<file path="config.mk">
export PLATFORM = asap7
export DESIGN_NAME = mem_arbiter
export DESIGN_NICKNAME = d
export VERILOG_FILES = /design/src/rtl/mem_arbiter.sv
export SDC_FILE = /design/constraint.sdc
export NUM_CORES = 1
export LEC_CHECK = 0
export BUFFER_PORTS_ARGS = -buffer_cell BUFx2_ASAP7_75t_R
export CAP_MARGIN = 20
export CORE_MARGIN = 1
export CORE_UTILIZATION = 45
export CORNER = TC
export DETAILED_ROUTE_END_ITERATION = 16
export PLACE_DENSITY_LB_ADDON = 0.15
export SYNTH_ARGS = -nofsm -noshare
export SYNTH_HDL_FRONTEND = slang
export SYNTH_SLANG_ARGS = --single-unit
</file>
<file path="constraint.sdc">
# times in ps, capacitances in fF
create_clock -name clk -period 480 [get_ports clk]
set_clock_uncertainty 20 [all_clocks]
set_input_delay 72 -clock clk [delete_from_list [all_inputs] [get_ports clk]]
set_output_delay 72 -clock clk [all_outputs]
set_load 1 [all_outputs]
</file>
<file path="src/rtl/mem_arbiter.sv">
// mem_arbiter: two-port (fetch/data) arbiter onto a single synchronous memory with starvation guard
module mem_arbiter #(
    parameter int STARVE_LIMIT = 4
) (
    input  logic        clk,
    input  logic        rst,
    input  logic        if_req,
    input  logic [31:0] if_addr,
    output logic        if_ready,
    output logic        if_rvalid,
    output logic [31:0] if_rdata,
    input  logic        dm_req,
    input  logic        dm_we,
    input  logic [2:0]  dm_funct3,
    input  logic [31:0] dm_addr,
    input  logic [31:0] dm_wdata,
    output logic        dm_ready,
    output logic        dm_rvalid,
    output logic [31:0] dm_rdata,
    output logic        write_mem,
    output logic [2:0]  funct3,
    output logic [31:0] write_address,
    output logic [31:0] write_data,
    output logic [31:0] read_address,
    input  logic [31:0] read_data
);
    typedef enum logic [1:0] {IDLE, ACCESS, RESP} state_t;
    state_t      state_q, state_d;
    logic [3:0]  starve_q, starve_d;
    logic        own_q;
    logic        we_q;
    logic [2:0]  f3_q;
    logic [31:0] ra_q, wa_q, wd_q, if_rdata_q, dm_rdata_q;
    logic        fetch_win, hs;
    // Arbitration, next state, starvation counter and memory-side outputs
    always_comb begin
        fetch_win     = if_req && (!dm_req || starve_q == 4'(STARVE_LIMIT));
        if_ready      = state_q == IDLE && !rst && fetch_win;
        dm_ready      = state_q == IDLE && !rst && dm_req && !fetch_win;
        hs            = if_ready || dm_ready;
        state_d       = state_q == IDLE ? (hs ? ACCESS : IDLE) : state_q == ACCESS ? RESP : IDLE;
        starve_d      = state_q != IDLE ? starve_q :
                        (if_ready || !if_req) ? 4'd0 :
                        (starve_q < 4'(STARVE_LIMIT)) ? starve_q + 4'd1 : starve_q;
        write_mem     = state_q == ACCESS && we_q && !rst;
        funct3        = state_q == ACCESS ? f3_q : 3'b010;
        if_rvalid     = state_q == RESP && !own_q && !we_q && !rst;
        dm_rvalid     = state_q == RESP && own_q && !we_q && !rst;
        if_rdata      = if_rvalid ? read_data : if_rdata_q;
        dm_rdata      = dm_rvalid ? read_data : dm_rdata_q;
        read_address  = ra_q;
        write_address = wa_q;
        write_data    = wd_q;
    end
    // State register and starvation counter
    always_ff @(posedge clk) begin
        if (rst) begin
            state_q  <= IDLE;
            starve_q <= 4'd0;
        end else begin
            state_q  <= state_d;
            starve_q <= starve_d;
        end
    end
    // Capture winner's request; address/data registers hold their last driven values
    always_ff @(posedge clk) begin
        if (rst) begin
            own_q      <= 1'b0;
            we_q       <= 1'b0;
            f3_q       <= 3'b000;
            ra_q       <= 32'd0;
            wa_q       <= 32'd0;
            wd_q       <= 32'd0;
            if_rdata_q <= 32'd0;
            dm_rdata_q <= 32'd0;
        end else begin
            if (hs) begin
                own_q <= dm_ready;
                we_q  <= dm_ready && dm_we;
                f3_q  <= dm_ready ? dm_funct3 : 3'b010;
                if (dm_ready && dm_we) begin
                    wa_q <= dm_addr;
                    wd_q <= dm_wdata;
                end else begin
                    ra_q <= dm_ready ? dm_addr : if_addr;
                end
            end
            if (if_rvalid) if_rdata_q <= read_data;
            if (dm_rvalid) dm_rdata_q <= read_data;
        end
    end
endmodule

</file>
<file path="asap7_excerpts/config.mk">
# Excerpt of asap7/config.mk
# The design's config.mk overrides what is set with ?=.
export DONT_USE_CELLS          = *x1p*_ASAP7* *xp*_ASAP7*
export DONT_USE_CELLS          += SDF* ICG*
export IO_PLACER_H             ?= M4
export IO_PLACER_V             ?= M5
export PLACE_DENSITY ?= 0.60
export MIN_ROUTING_LAYER       ?= M2
export MIN_CLK_ROUTING_LAYER   ?= M4
export MAX_ROUTING_LAYER       ?= M7
</file>
<file path="asap7_excerpts/tech.lef">
# Excerpt of asap7/lef/asap7_tech_1x_201209.lef
LAYER M1
  TYPE ROUTING ;
  DIRECTION VERTICAL ;
  PITCH 0.036 ;
  WIDTH 0.018 ;
END M1
LAYER M2
  TYPE ROUTING ;
  DIRECTION HORIZONTAL ;
  WIDTH 0.018 ;
  PITCH 0.045 0.036 ;
END M2
LAYER M3
  TYPE ROUTING ;
  DIRECTION VERTICAL ;
  PITCH 0.036 ;
  WIDTH 0.018 ;
END M3
LAYER M4
  TYPE ROUTING ;
  DIRECTION HORIZONTAL ;
  PITCH 0.048 ;
  WIDTH 0.024 ;
END M4
LAYER M5
  TYPE ROUTING ;
  DIRECTION VERTICAL ;
  PITCH 0.048 ;
  WIDTH 0.024 ;
END M5
LAYER M6
  TYPE ROUTING ;
  DIRECTION HORIZONTAL ;
  PITCH 0.064 ;
  WIDTH 0.032 ;
END M6
LAYER M7
  TYPE ROUTING ;
  DIRECTION VERTICAL ;
  PITCH 0.064 ;
  WIDTH 0.032 ;
  TYPE ROUTING ;
  DIRECTION VERTICAL ;
END M7
# Excerpt of asap7/lef/asap7sc7p5t_28_R_1x_220121a.lef
SITE asap7sc7p5t
  CLASS CORE ;
  SIZE 0.054 BY 0.270 ;
END asap7sc7p5t
</file>
<file path="asap7_excerpts/setRC.tcl">
# Excerpt of asap7/setRC.tcl
# kohm/um and fF/um, for estimates until the routed wires are extracted.
set_layer_rc -layer M2 -resistance 4.62311E-02 -capacitance 1.84542E-01
set_layer_rc -layer M3 -resistance 3.63251E-02 -capacitance 1.53955E-01
set_layer_rc -layer M4 -resistance 2.03083E-02 -capacitance 1.89434E-01
set_layer_rc -layer M5 -resistance 1.93005E-02 -capacitance 1.71593E-01
set_layer_rc -layer M6 -resistance 1.18619E-02 -capacitance 1.76146E-01
set_layer_rc -layer M7 -resistance 1.25311E-02 -capacitance 1.47030E-01
set_wire_rc -signal -resistance 3.23151E-02 -capacitance 1.73323E-01
set_wire_rc -clock -resistance 5.13971E-02 -capacitance 1.44549E-01
</file>
<file path="asap7_excerpts/cells.lib">
/* Excerpt of the cell library that the flow read, with its values unchanged. Cells: for some kinds
   of gate, the type with the most instances after synthesis. Some cells of the worst setup path
   after layout are included. Delay tables are given for some arcs of that path, cut to the rows and
   columns near its slews and loads. Of an arc's conditions, only those that set its delay on the
   path are kept. The other tables are samples, cut to their first index points. Units and nominal
   conditions, the same in each file, are given once. Other cells, attributes and tables are
   omitted. */
/* asap7/lib/NLDM/asap7sc7p5t_INVBUF_RVT_TT_nldm_220122.lib.gz */
library (asap7sc7p5t_INVBUF_RVT_TT_nldm_211120) {
  delay_model : table_lookup;
  capacitive_load_unit (1,ff);
  leakage_power_unit : "1pW";
  time_unit : "1ps";
  voltage_unit : "1V";
  nom_temperature : 25;
  nom_voltage : 0.7;
  operating_conditions (PVT_0P7V_25C) {
    process : 1;
    temperature : 25;
    voltage : 0.7;
  }
  lu_table_template (delay_template_7x7_x1) {
    variable_1 : input_net_transition;
    variable_2 : total_output_net_capacitance;
  }
  cell (BUFx16f_ASAP7_75t_R) {
    area : 0.32076;
    pin (Y) {
      direction : output;
      function : "A";
      max_capacitance : 737.28;
      timing () {
        related_pin : "A";
        timing_sense : positive_unate;
        timing_type : combinational;
        cell_fall (delay_template_7x7_x1) {
          index_1 ("20, 40");
          index_2 ("92.16, 184.32, 368.64");
          values ( \
            "46.1471, 66.8355, 107.874", \
            "52.8696, 73.5315, 114.555" \
          );
        }
      }
    }
    pin (A) {
      direction : input;
      capacitance : 2.34187;
      rise_capacitance : 2.34154;
      fall_capacitance : 2.34187;
    }
  }
  cell (BUFx2_ASAP7_75t_R) {
    area : 0.0729;
    pin (Y) {
      direction : output;
      function : "A";
      max_capacitance : 92.16;
      timing () {
        related_pin : "A";
        timing_sense : positive_unate;
        timing_type : combinational;
        cell_rise (delay_template_7x7_x1) {
          index_1 ("5, 10, 20");
          index_2 ("1.44, 2.88");
          values ( \
            "17.1391, 20.4947", \
            "18.9382, 22.2233", \
            "22.2077, 25.515" \
          );
        }
      }
    }
    pin (A) {
      direction : input;
      capacitance : 0.534279;
      rise_capacitance : 0.534279;
      fall_capacitance : 0.53423;
    }
  }
  cell (INVx1_ASAP7_75t_R) {
    area : 0.04374;
    leakage_power () {
      value : 51.1588;
    }
    pin (Y) {
      direction : output;
      function : "!A";
      max_capacitance : 46.08;
      timing () {
        related_pin : "A";
        timing_sense : negative_unate;
        timing_type : combinational;
        cell_rise (delay_template_7x7_x1) {
          index_1 ("20, 40");
          index_2 ("0.72, 1.44, 2.88");
          values ( \
            "11.5932, 15.2686, 21.1646", \
            "15.6899, 20.6986, 28.2361" \
          );
        }
      }
    }
    pin (A) {
      direction : input;
      capacitance : 0.619928;
      rise_capacitance : 0.619928;
      fall_capacitance : 0.619647;
    }
  }
}
/* asap7/lib/NLDM/asap7sc7p5t_OA_RVT_TT_nldm_211120.lib.gz */
library (asap7sc7p5t_OA_RVT_TT_nldm_211120) {
  lu_table_template (delay_template_7x7_x1) {
    variable_1 : input_net_transition;
    variable_2 : total_output_net_capacitance;
  }
  cell (OA211x2_ASAP7_75t_R) {
    area : 0.11664;
    leakage_power () {
      value : 158.446;
    }
    pin (Y) {
      direction : output;
      function : "(A1 * B * C) + (A2 * B * C)";
      max_capacitance : 92.16;
    }
    pin (A1) {
      direction : input;
      capacitance : 0.488092;
      rise_capacitance : 0.483123;
      fall_capacitance : 0.488092;
    }
    pin (A2) {
      direction : input;
      capacitance : 0.516908;
      rise_capacitance : 0.516651;
      fall_capacitance : 0.516908;
    }
    pin (B) {
      direction : input;
      capacitance : 0.393812;
      rise_capacitance : 0.393812;
      fall_capacitance : 0.387549;
    }
    pin (C) {
      direction : input;
      capacitance : 0.404454;
      rise_capacitance : 0.404454;
      fall_capacitance : 0.395856;
    }
  }
  cell (OA21x2_ASAP7_75t_R) {
    area : 0.10206;
    pin (Y) {
      direction : output;
      function : "(A1 * B) + (A2 * B)";
      max_capacitance : 92.16;
      timing () {
        related_pin : "B";
        timing_sense : positive_unate;
        timing_type : combinational;
        when : "(A1 * !A2)";
        cell_rise (delay_template_7x7_x1) {
          index_1 ("40, 80");
          index_2 ("1.44, 2.88");
          values ( \
            "29.2952, 33.0099", \
            "35.3927, 39.2085" \
          );
        }
      }
    }
    pin (A1) {
      direction : input;
      capacitance : 0.554684;
      rise_capacitance : 0.547145;
      fall_capacitance : 0.554684;
    }
    pin (A2) {
      direction : input;
      capacitance : 0.584891;
      rise_capacitance : 0.583924;
      fall_capacitance : 0.584891;
    }
    pin (B) {
      direction : input;
      capacitance : 0.572654;
      rise_capacitance : 0.572654;
      fall_capacitance : 0.565111;
    }
  }
}
/* asap7/lib/NLDM/asap7sc7p5t_SEQ_RVT_TT_nldm_220123.lib */
library (asap7sc7p5t_SEQ_RVT_TT_nldm_220123) {
  lu_table_template (delay_template_7x7) {
    variable_1 : input_net_transition;
    variable_2 : total_output_net_capacitance;
  }
  power_lut_template (passive_power_template_7x1) {
    variable_1 : input_transition_time;
  }
  cell (DFFHQNx1_ASAP7_75t_R) {
    area : 0.2916;
    leakage_power () {
      value : 229.737;
    }
    pin (QN) {
      direction : output;
      function : "IQN";
      max_capacitance : 46.08;
    }
    pin (CLK) {
      direction : input;
      capacitance : 0.474736;
      rise_capacitance : 0.474467;
      fall_capacitance : 0.474736;
      internal_power () {
        when : "(!D * !QN)";
        fall_power (passive_power_template_7x1) {
          index_1 ("5, 10, 20");
          values ( \
            "0.573837, 0.570405, 0.564506" \
          );
        }
      }
    }
    pin (D) {
      direction : input;
      capacitance : 0.558822;
      rise_capacitance : 0.558822;
      fall_capacitance : 0.555706;
    }
    ff (IQN,IQNN) {
      clocked_on : "CLK";
      next_state : "!D";
    }
  }
  cell (DFFHQNx2_ASAP7_75t_R) {
    area : 0.30618;
    pin (QN) {
      direction : output;
      function : "IQN";
      max_capacitance : 92.16;
      timing () {
        related_pin : "CLK";
        timing_sense : non_unate;
        timing_type : rising_edge;
        cell_fall (delay_template_7x7) {
          index_1 ("10, 20, 40");
          index_2 ("1.44, 2.88");
          values ( \
            "58.7106, 64.7409", \
            "62.0202, 68.0518", \
            "67.6857, 73.7106" \
          );
        }
      }
    }
    pin (CLK) {
      direction : input;
      capacitance : 0.474859;
      rise_capacitance : 0.474859;
      fall_capacitance : 0.474516;
    }
    pin (D) {
      direction : input;
      capacitance : 0.559029;
      rise_capacitance : 0.559029;
      fall_capacitance : 0.555874;
    }
    ff (IQN,IQNN) {
      clocked_on : "CLK";
      next_state : "!D";
    }
  }
}
/* asap7/lib/NLDM/asap7sc7p5t_SIMPLE_RVT_TT_nldm_211120.lib.gz */
library (asap7sc7p5t_SIMPLE_RVT_TT_nldm_211120) {
  lu_table_template (delay_template_7x7_x1) {
    variable_1 : input_net_transition;
    variable_2 : total_output_net_capacitance;
  }
  cell (AND4x1_ASAP7_75t_R) {
    area : 0.10206;
    pin (Y) {
      direction : output;
      function : "(A * B * C * D)";
      max_capacitance : 46.08;
      timing () {
        related_pin : "B";
        timing_sense : positive_unate;
        timing_type : combinational;
        cell_rise (delay_template_7x7_x1) {
          index_1 ("10, 20, 40");
          index_2 ("1.44, 2.88");
          values ( \
            "33.2194, 40.2012", \
            "35.3909, 42.3627", \
            "39.8292, 46.6872" \
          );
        }
      }
    }
    pin (A) {
      direction : input;
      capacitance : 0.59462;
      rise_capacitance : 0.593463;
      fall_capacitance : 0.59462;
    }
    pin (B) {
      direction : input;
      capacitance : 0.552521;
      rise_capacitance : 0.552521;
      fall_capacitance : 0.541169;
    }
    pin (C) {
      direction : input;
      capacitance : 0.549304;
      rise_capacitance : 0.549304;
      fall_capacitance : 0.53609;
    }
    pin (D) {
      direction : input;
      capacitance : 0.567779;
      rise_capacitance : 0.567779;
      fall_capacitance : 0.554802;
    }
  }
  cell (NAND2x1_ASAP7_75t_R) {
    area : 0.08748;
    leakage_power () {
      value : 91.2355;
    }
    pin (Y) {
      direction : output;
      function : "(!A) + (!B)";
      max_capacitance : 46.08;
      timing () {
        related_pin : "B";
        timing_sense : negative_unate;
        timing_type : combinational;
        cell_fall (delay_template_7x7_x1) {
          index_1 ("20, 40, 80");
          index_2 ("1.44, 2.88, 5.76");
          values ( \
            "13.1088, 17.7457, 25.9856", \
            "16.8992, 23.1671, 32.7547", \
            "21.3879, 30.0204, 43.0511" \
          );
        }
      }
    }
    pin (A) {
      direction : input;
      capacitance : 0.990183;
      rise_capacitance : 0.990183;
      fall_capacitance : 0.953971;
    }
    pin (B) {
      direction : input;
      capacitance : 0.990331;
      rise_capacitance : 0.988843;
      fall_capacitance : 0.990331;
    }
  }
  cell (OR2x2_ASAP7_75t_R) {
    area : 0.08748;
    leakage_power () {
      value : 150.186;
    }
    pin (Y) {
      direction : output;
      function : "(A) + (B)";
      max_capacitance : 92.16;
    }
    pin (A) {
      direction : input;
      capacitance : 0.506717;
      rise_capacitance : 0.495458;
      fall_capacitance : 0.506717;
    }
    pin (B) {
      direction : input;
      capacitance : 0.520764;
      rise_capacitance : 0.520764;
      fall_capacitance : 0.519559;
    }
  }
}
</file>
### Yosys cells after proc, flatten, opt, wreduce, memory -nomap -nowiden

Cells that the tools add are included.

| storage, ports and cells | value |
|---|---|
| word-level logic and storage cells | 56 |
| bits in registers | 171 |
| memories | 0 |
| output and inout port bits | 168 |
| bits in writable memories | 0 |
| input bits | 136 |
| memory bits (read-only) | 0 |
| bits in latches | 0 |

| operators by class | value |
|---|---|
| bitwise logic cells | 2 |
| $mul | 0 |
| div/mod/pow operators | 0 |
| muxes and demuxes | 10 |
| $add $sub $neg | 1 |
| order comparisons | 1 |
| shift-type cells | 0 |
| equal/unequal tests | 3 |
| reductions and logical operators | 29 |

Operator list:

| kind | number |
|---|---|
| $mux W32 | 3 |
| $logic_and A1 B1 Y1 | 14 |
| $mux W4 | 2 |
| $logic_not A1 Y1 | 6 |
| $mux W3 | 2 |
| $reduce_and A2 Y1 | 3 |
| $add A4 B1 Y4 const B | 1 |
| $eq A4 B3 Y1 const B | 1 |
| $lt A4 B3 Y1 const B | 1 |
| $mux W2 | 2 |
| $reduce_bool A2 Y1 | 2 |
| $logic_or A1 B1 Y1 | 3 |
| $eq A2 B1 Y1 const B | 1 |
| $eq A2 B2 Y1 const B | 1 |
| $logic_not A2 Y1 | 1 |
| $not A1 Y1 | 2 |
| $mux W1 | 1 |

### Logic depth before layout (Yosys ltp)

| logic depth | value |
|---|---|
| word-level depth | 8 |
| depth in mapped cells | 7 |
| depth with buffers taken out | 5 |

### Worst setup path after synthesis

OpenSTA, ideal clock, no wires.

| timing path | value |
|---|---|
| kind | register to output |
| from | register state_q[1] |
| to | output port dm_rdata[22] |
| data required time | 388.0 ps |
| setup slack | 146.8 ps |
| data arrival time | 241.2 ps |
| path buffers | 2 |
| cell stages (with the launch flop) | 7 |
| path through | DFFHQNx1 -> INVx1 -> AND4x1 -> NAND2x1 -> BUFx3 -> BUFx2 -> OA21x2 |

| on the way | value |
|---|---|
| word-level cells in the longest chain between the ends | 5 |

RTL lines:

| element | line | text |
|---|---|---|
| start: declaration | 28 | `state_t state_q, state_d;` |
| start signal: assignment | 61 | `state_q <= state_d;` |
| $eq A2 B2 Y1 | 48 | `dm_rvalid = state_q == RESP && own_q && !we_q && !rst;` |
| $logic_and A1 B1 Y1 (3 in a row) | 48 |  |
| $mux W32 | -- |  |
| end: declaration | 19 | `output logic [31:0] dm_rdata,` |

Every way passes these cells.

### Final worst setup path

| timing path | value |
|---|---|
| from | register state_q[1] |
| to | output port if_rdata[8] |

| on the way | value |
|---|---|
| word-level cells in the longest chain between the ends | 5 |

RTL lines:

| element | line | text |
|---|---|---|
| $eq A2 B2 Y1 | 47 | `if_rvalid = state_q == RESP && !own_q && !we_q && !rst;` |
| $logic_and A1 B1 Y1 (3 in a row) | 47 |  |
| $mux W32 | -- |  |
| end: declaration | 11 | `output logic [31:0] if_rdata,` |

Every way passes these cells.

### Cells and area after synthesis, for the excerpt's cell types

Cells by type:

| cell type | number | total area (µm²) |
|---|---|---|
| DFFHQNx1 | 171 | 49.864 |
| OA211x2 | 163 | 19.012 |
| INVx1 | 112 | 4.899 |
| NAND2x1 | 103 | 9.010 |
| OA21x2 | 71 | 7.246 |
| OR2x2 | 65 | 5.686 |
| BUFx2 | 43 | 3.135 |
| AND4x1 | 3 | 0.306 |
| types not in the excerpt (17) | 120 | 12.058 |
| all cells | 851 | 111.216 |

### Slew, load and delay along the final worst setup path

Loads are pin plus wire capacitance. Wire resistance can move a delay away from a plain table lookup.

| start of the path | value |
|---|---|
| kind | register to output |
| launch clock arrival | 83.9 ps |

Arcs:

| cell type | timing arc | transitions | wire delay to the input (ps) | input slew (ps) | fanout | load (fF) | arc delay (ps) |
|---|---|---|---|---|---|---|---|
| DFFHQNx2 | CLK -> QN | rise -> fall | 0.0 | 17.8 | 3 | 2.20 | 64.4 |
| INVx1 | A -> Y | fall -> rise | 0.2 | 27.2 | 2 | 1.32 | 16.5 |
| AND4x1 | B -> Y | rise -> rise | 0.1 | 18.8 | 2 | 2.20 | 38.7 |
| NAND2x1 | B -> Y | rise -> fall | 0.2 | 28.1 | 1 | 2.36 | 18.0 |
| BUFx16f | A -> Y | fall -> fall | 0.1 | 22.2 | 97 | 97.08 | 27.8 |
| NAND2x2 | A -> Y | fall -> rise | 66.0 | 209.2 | 2 | 1.13 | 43.5 |
| OA21x2 | B -> Y | rise -> rise | 0.1 | 43.0 | 1 | 0.73 | 27.9 |
| BUFx2 | A -> Y | rise -> rise | 0.1 | 15.1 | 1 | 1.19 | 20.0 |

| at the end point | value |
|---|---|
| data arrival time | 407.5 ps |
| data required time | 388.0 ps |
| setup slack | -19.5 ps |

==> results.py <==
metrics = {
    "outcome": {
        "status": "complete, but fails checks",
        "violations": "negative setup slack",
    },
    "clock_tree": {
        "insertion_delay_ps": 84,
        "cts_htree_levels": 4,
        "cts_tree": "built",
        "numCtsBuffers": 17,
        "clk_pin_slew_ps": 18,
        "cts_max_path_buffers": 2,
        "clockRootBuffer": "BUFx4",
        "cts_sinks": 171,
    },
    "drt": {
        "drt_wl_total_um": 2610,
        "drt-vias-per-instance": 6.72,
        "m3_wirelength_um": 1130,
        "drc_errors": 0,
        "wire_per_inst_um": 2.04,
        "drt-initial-drc-count": 182,
        "dr.pass1.iters": 4,
        "postRouteAntennaNets": 0,
        "m2_length_um": 1010,
        "vias": 8596,
        "route.m4.wl_um": 272,
    },
    "cells_and_area": {
        "diodes": 0,
        "final_common_cell": "BUFx2",
        "postLayoutCoreUtil_pct": 59.0,
        "final_cell_mix": "BUFx2, DFFHQNx1, OA211x2",
        "finish.net_count": 1290,
        "instances_no_fill": 1280,
        "drive_above_1_share_pct": 61.4,
        "area_growth_pct": 27.8,
    },
    "synthesis": {
        "synth_top_area_share_pct": 44.8,
        "synth_compound_area_share_pct": 27.0,
        "synthAdderAreaFrac_pct": 0,
        "synth_comb_area_leader": "compound AO/OA/AOI/OAI gates",
        "ys_seq_elements": 171,
        "syn_inst": 851,
        "synthSimpleGateAreaFrac_pct": 18.0,
        "syn_nets": 987,
        "yosysSeqAreaShare_pct": 44.8,
        "synth-xor-area-share_pct": 0,
        "synth_area_leaders": "DFFHQNx1, OA211x2, NAND2x1, OA21x2, OR2x2",
        "yosysWarningCount": 1,
        "synthDistinctLibCells": 25,
        "syn_area_um2": 111,
        "syn_area_per_cell_um2": 0.131,
        "synth_top_area_cell": "DFFHQNx1",
    },
    "setup_path": {
        "crit_path_start_kind": "register",
        "cp_max_fo": 97,
        "crit_arrival_ps": 407,
        "critical_path_class": "reg2out",
        "endpoint_kind": "output port",
        "cp.required_ps": 388,
    },
    "sta": {
        "min_period_over_period_pct": 104,
        "worst_pin_slew_ps": 216,
        "post-route-worst-setup-slack_ps": -19.5,
        "worst_hold_slack_ps": 4.79,
        "tns_ps": -192,
        "rsz0062_at_grt": "yes",
        "setup_violations": 28,
        "drv_slew": 0,
        "relSlewSlack_pct": 32.5,
        "finalHoldViolCount": 0,
        "max_freq_mhz": 2000,
        "period_needed_ps": 499,
    },
    "global_routing": {
        "grt.overflow.total": 0,
        "grt_pass1_wl_um": 4010,
        "grt_max_degree": 98,
        "grt_pass1_vias": 7888,
        "grt_usage_pct": 9.71,
    },
    "die": {
        "io_pins": 304,
        "rows": 57,
        "die_x_um": 17.7,
        "dieArea_um2": 314,
        "die_h_um": 17.7,
        "start_util_pct": 46.1,
        "design.core.area_um2": 241,
    },
    "hold_path": {
        "hold_path.class": "in2reg",
    },
    "pwr": {
        "ir_worst_vdd_mv": 2.72,
        "powerDensity_nw_per_um2": 7030,
        "power_leakage_uw": 0.146,
    },
    "flow_run": {
        "cap_violations": 0,
    },
    "placed_design": {
        "gp_congestion": 0.528,
        "dp_cells": 1212,
        "place_ws_ps": 75.9,
        "hpwl_um": 1840,
        "io_buffers": 303,
    },
}
-- power breakdown --
group	total, µW	switching (µW)	internal (µW)
Sequential	462	10.4	451
Combinational	153	68.3	84.2
Clock	385	178	208
Total	999	256	743
-- metrics by stage --
stage	area [µm²]	total power [µW]
6_report	142	999
5_1_grt	142	1030
4_1_cts	138	999
3_5_place_dp	132	622
3_3_place_gp	132	622
2_1_floorplan	111	571
-- cell usage after synthesis --
library cell,n
NAND3x2,1
NAND2x1,103
OA31x2,1
BUFx12f,2
INVx4,1
OR2x2,65
BUFx2,43
AND2x2,4
BUFx6f,9
NOR2x1,4
DFFHQNx1,171
OR3x1,4
AND3x1,35
AND5x1,1
OAI22x1,2
OR4x1,2
AO32x1,1
BUFx3,16
NAND2x2,2
OAI21x1,1
AO21x1,34
OA211x2,163
INVx1,112
OA21x2,71
AND4x1,3
-- final cells by class --
class,count,area (µm²)
Fill cell,1336,98.9
Inverter,113,4.99
Multi-Input combinational cell,497,51.2
Timing Repair Buffer,354,26.5
Clock inverter,10,1.78
Clock buffer,21,4.43
Tap cell,114,3.32
Sequential cell,171,49.9
-- final timing paths --
kind                                               start                           to  slack [ps]  depth (start not counted)
worst max-delay path               state_q[1]$_SDFF_PP0_                  if_rdata[8]         -19                          7
worst min-delay path                       read_data[25]    dm_rdata_q[25]$_SDFF_PP0_           5                          2
worst max register to register  starve_q[0]$_SDFFE_PP0P_  write_data[26]$_SDFFE_PP0P_         108                          7
worst min register to register        own_q$_SDFFE_PP0P_           own_q$_SDFFE_PP0P_          50                          2
-- kinds of logic (layout without fill, tap and decap cells) --
family                 count (synthesis)  count (layout)
buffers and inverters                183             498
AND/OR/NAND/NOR                      224             224
AO/OA/AOI/OAI                        273             273
flip-flops                           171             171
-- what timing repair did --
action	in CTS	in global routing
pin swaps	0	1
hold endpoints to repair	8	41
endpoints found under the setup margin	3	64
resized for setup	2	27
hold buffers	7	28
setup buffers	0	2
-- worst max-delay path, stage by stage (launching register included) --
cell and delay (ps):
DFFHQNx2 64, INVx1 17, AND4x1 39, NAND2x1 18
BUFx16f 28, NAND2x2 44, OA21x2 28, BUFx2 20
-- routing by layer --
metal	part of all wire, %	vias up	GRT usage, %
M1	-	3480	-
M2	39	4420	21.4
M3	43	497	16.8
M4	10	199	5.22
M5	7.5	0	4.92
M6	0	0	0
M7	0	-	0
-- flip-flops by register name, indices dropped and copies added (netlist names), 2 cells and up --
name and cells:
if_rdata_q 32, dm_rdata_q 32, write_address 32, state_q 2
read_address 32, f3_q 3, starve_q 4, write_data 32
Power figures use the tool's default switching activity.
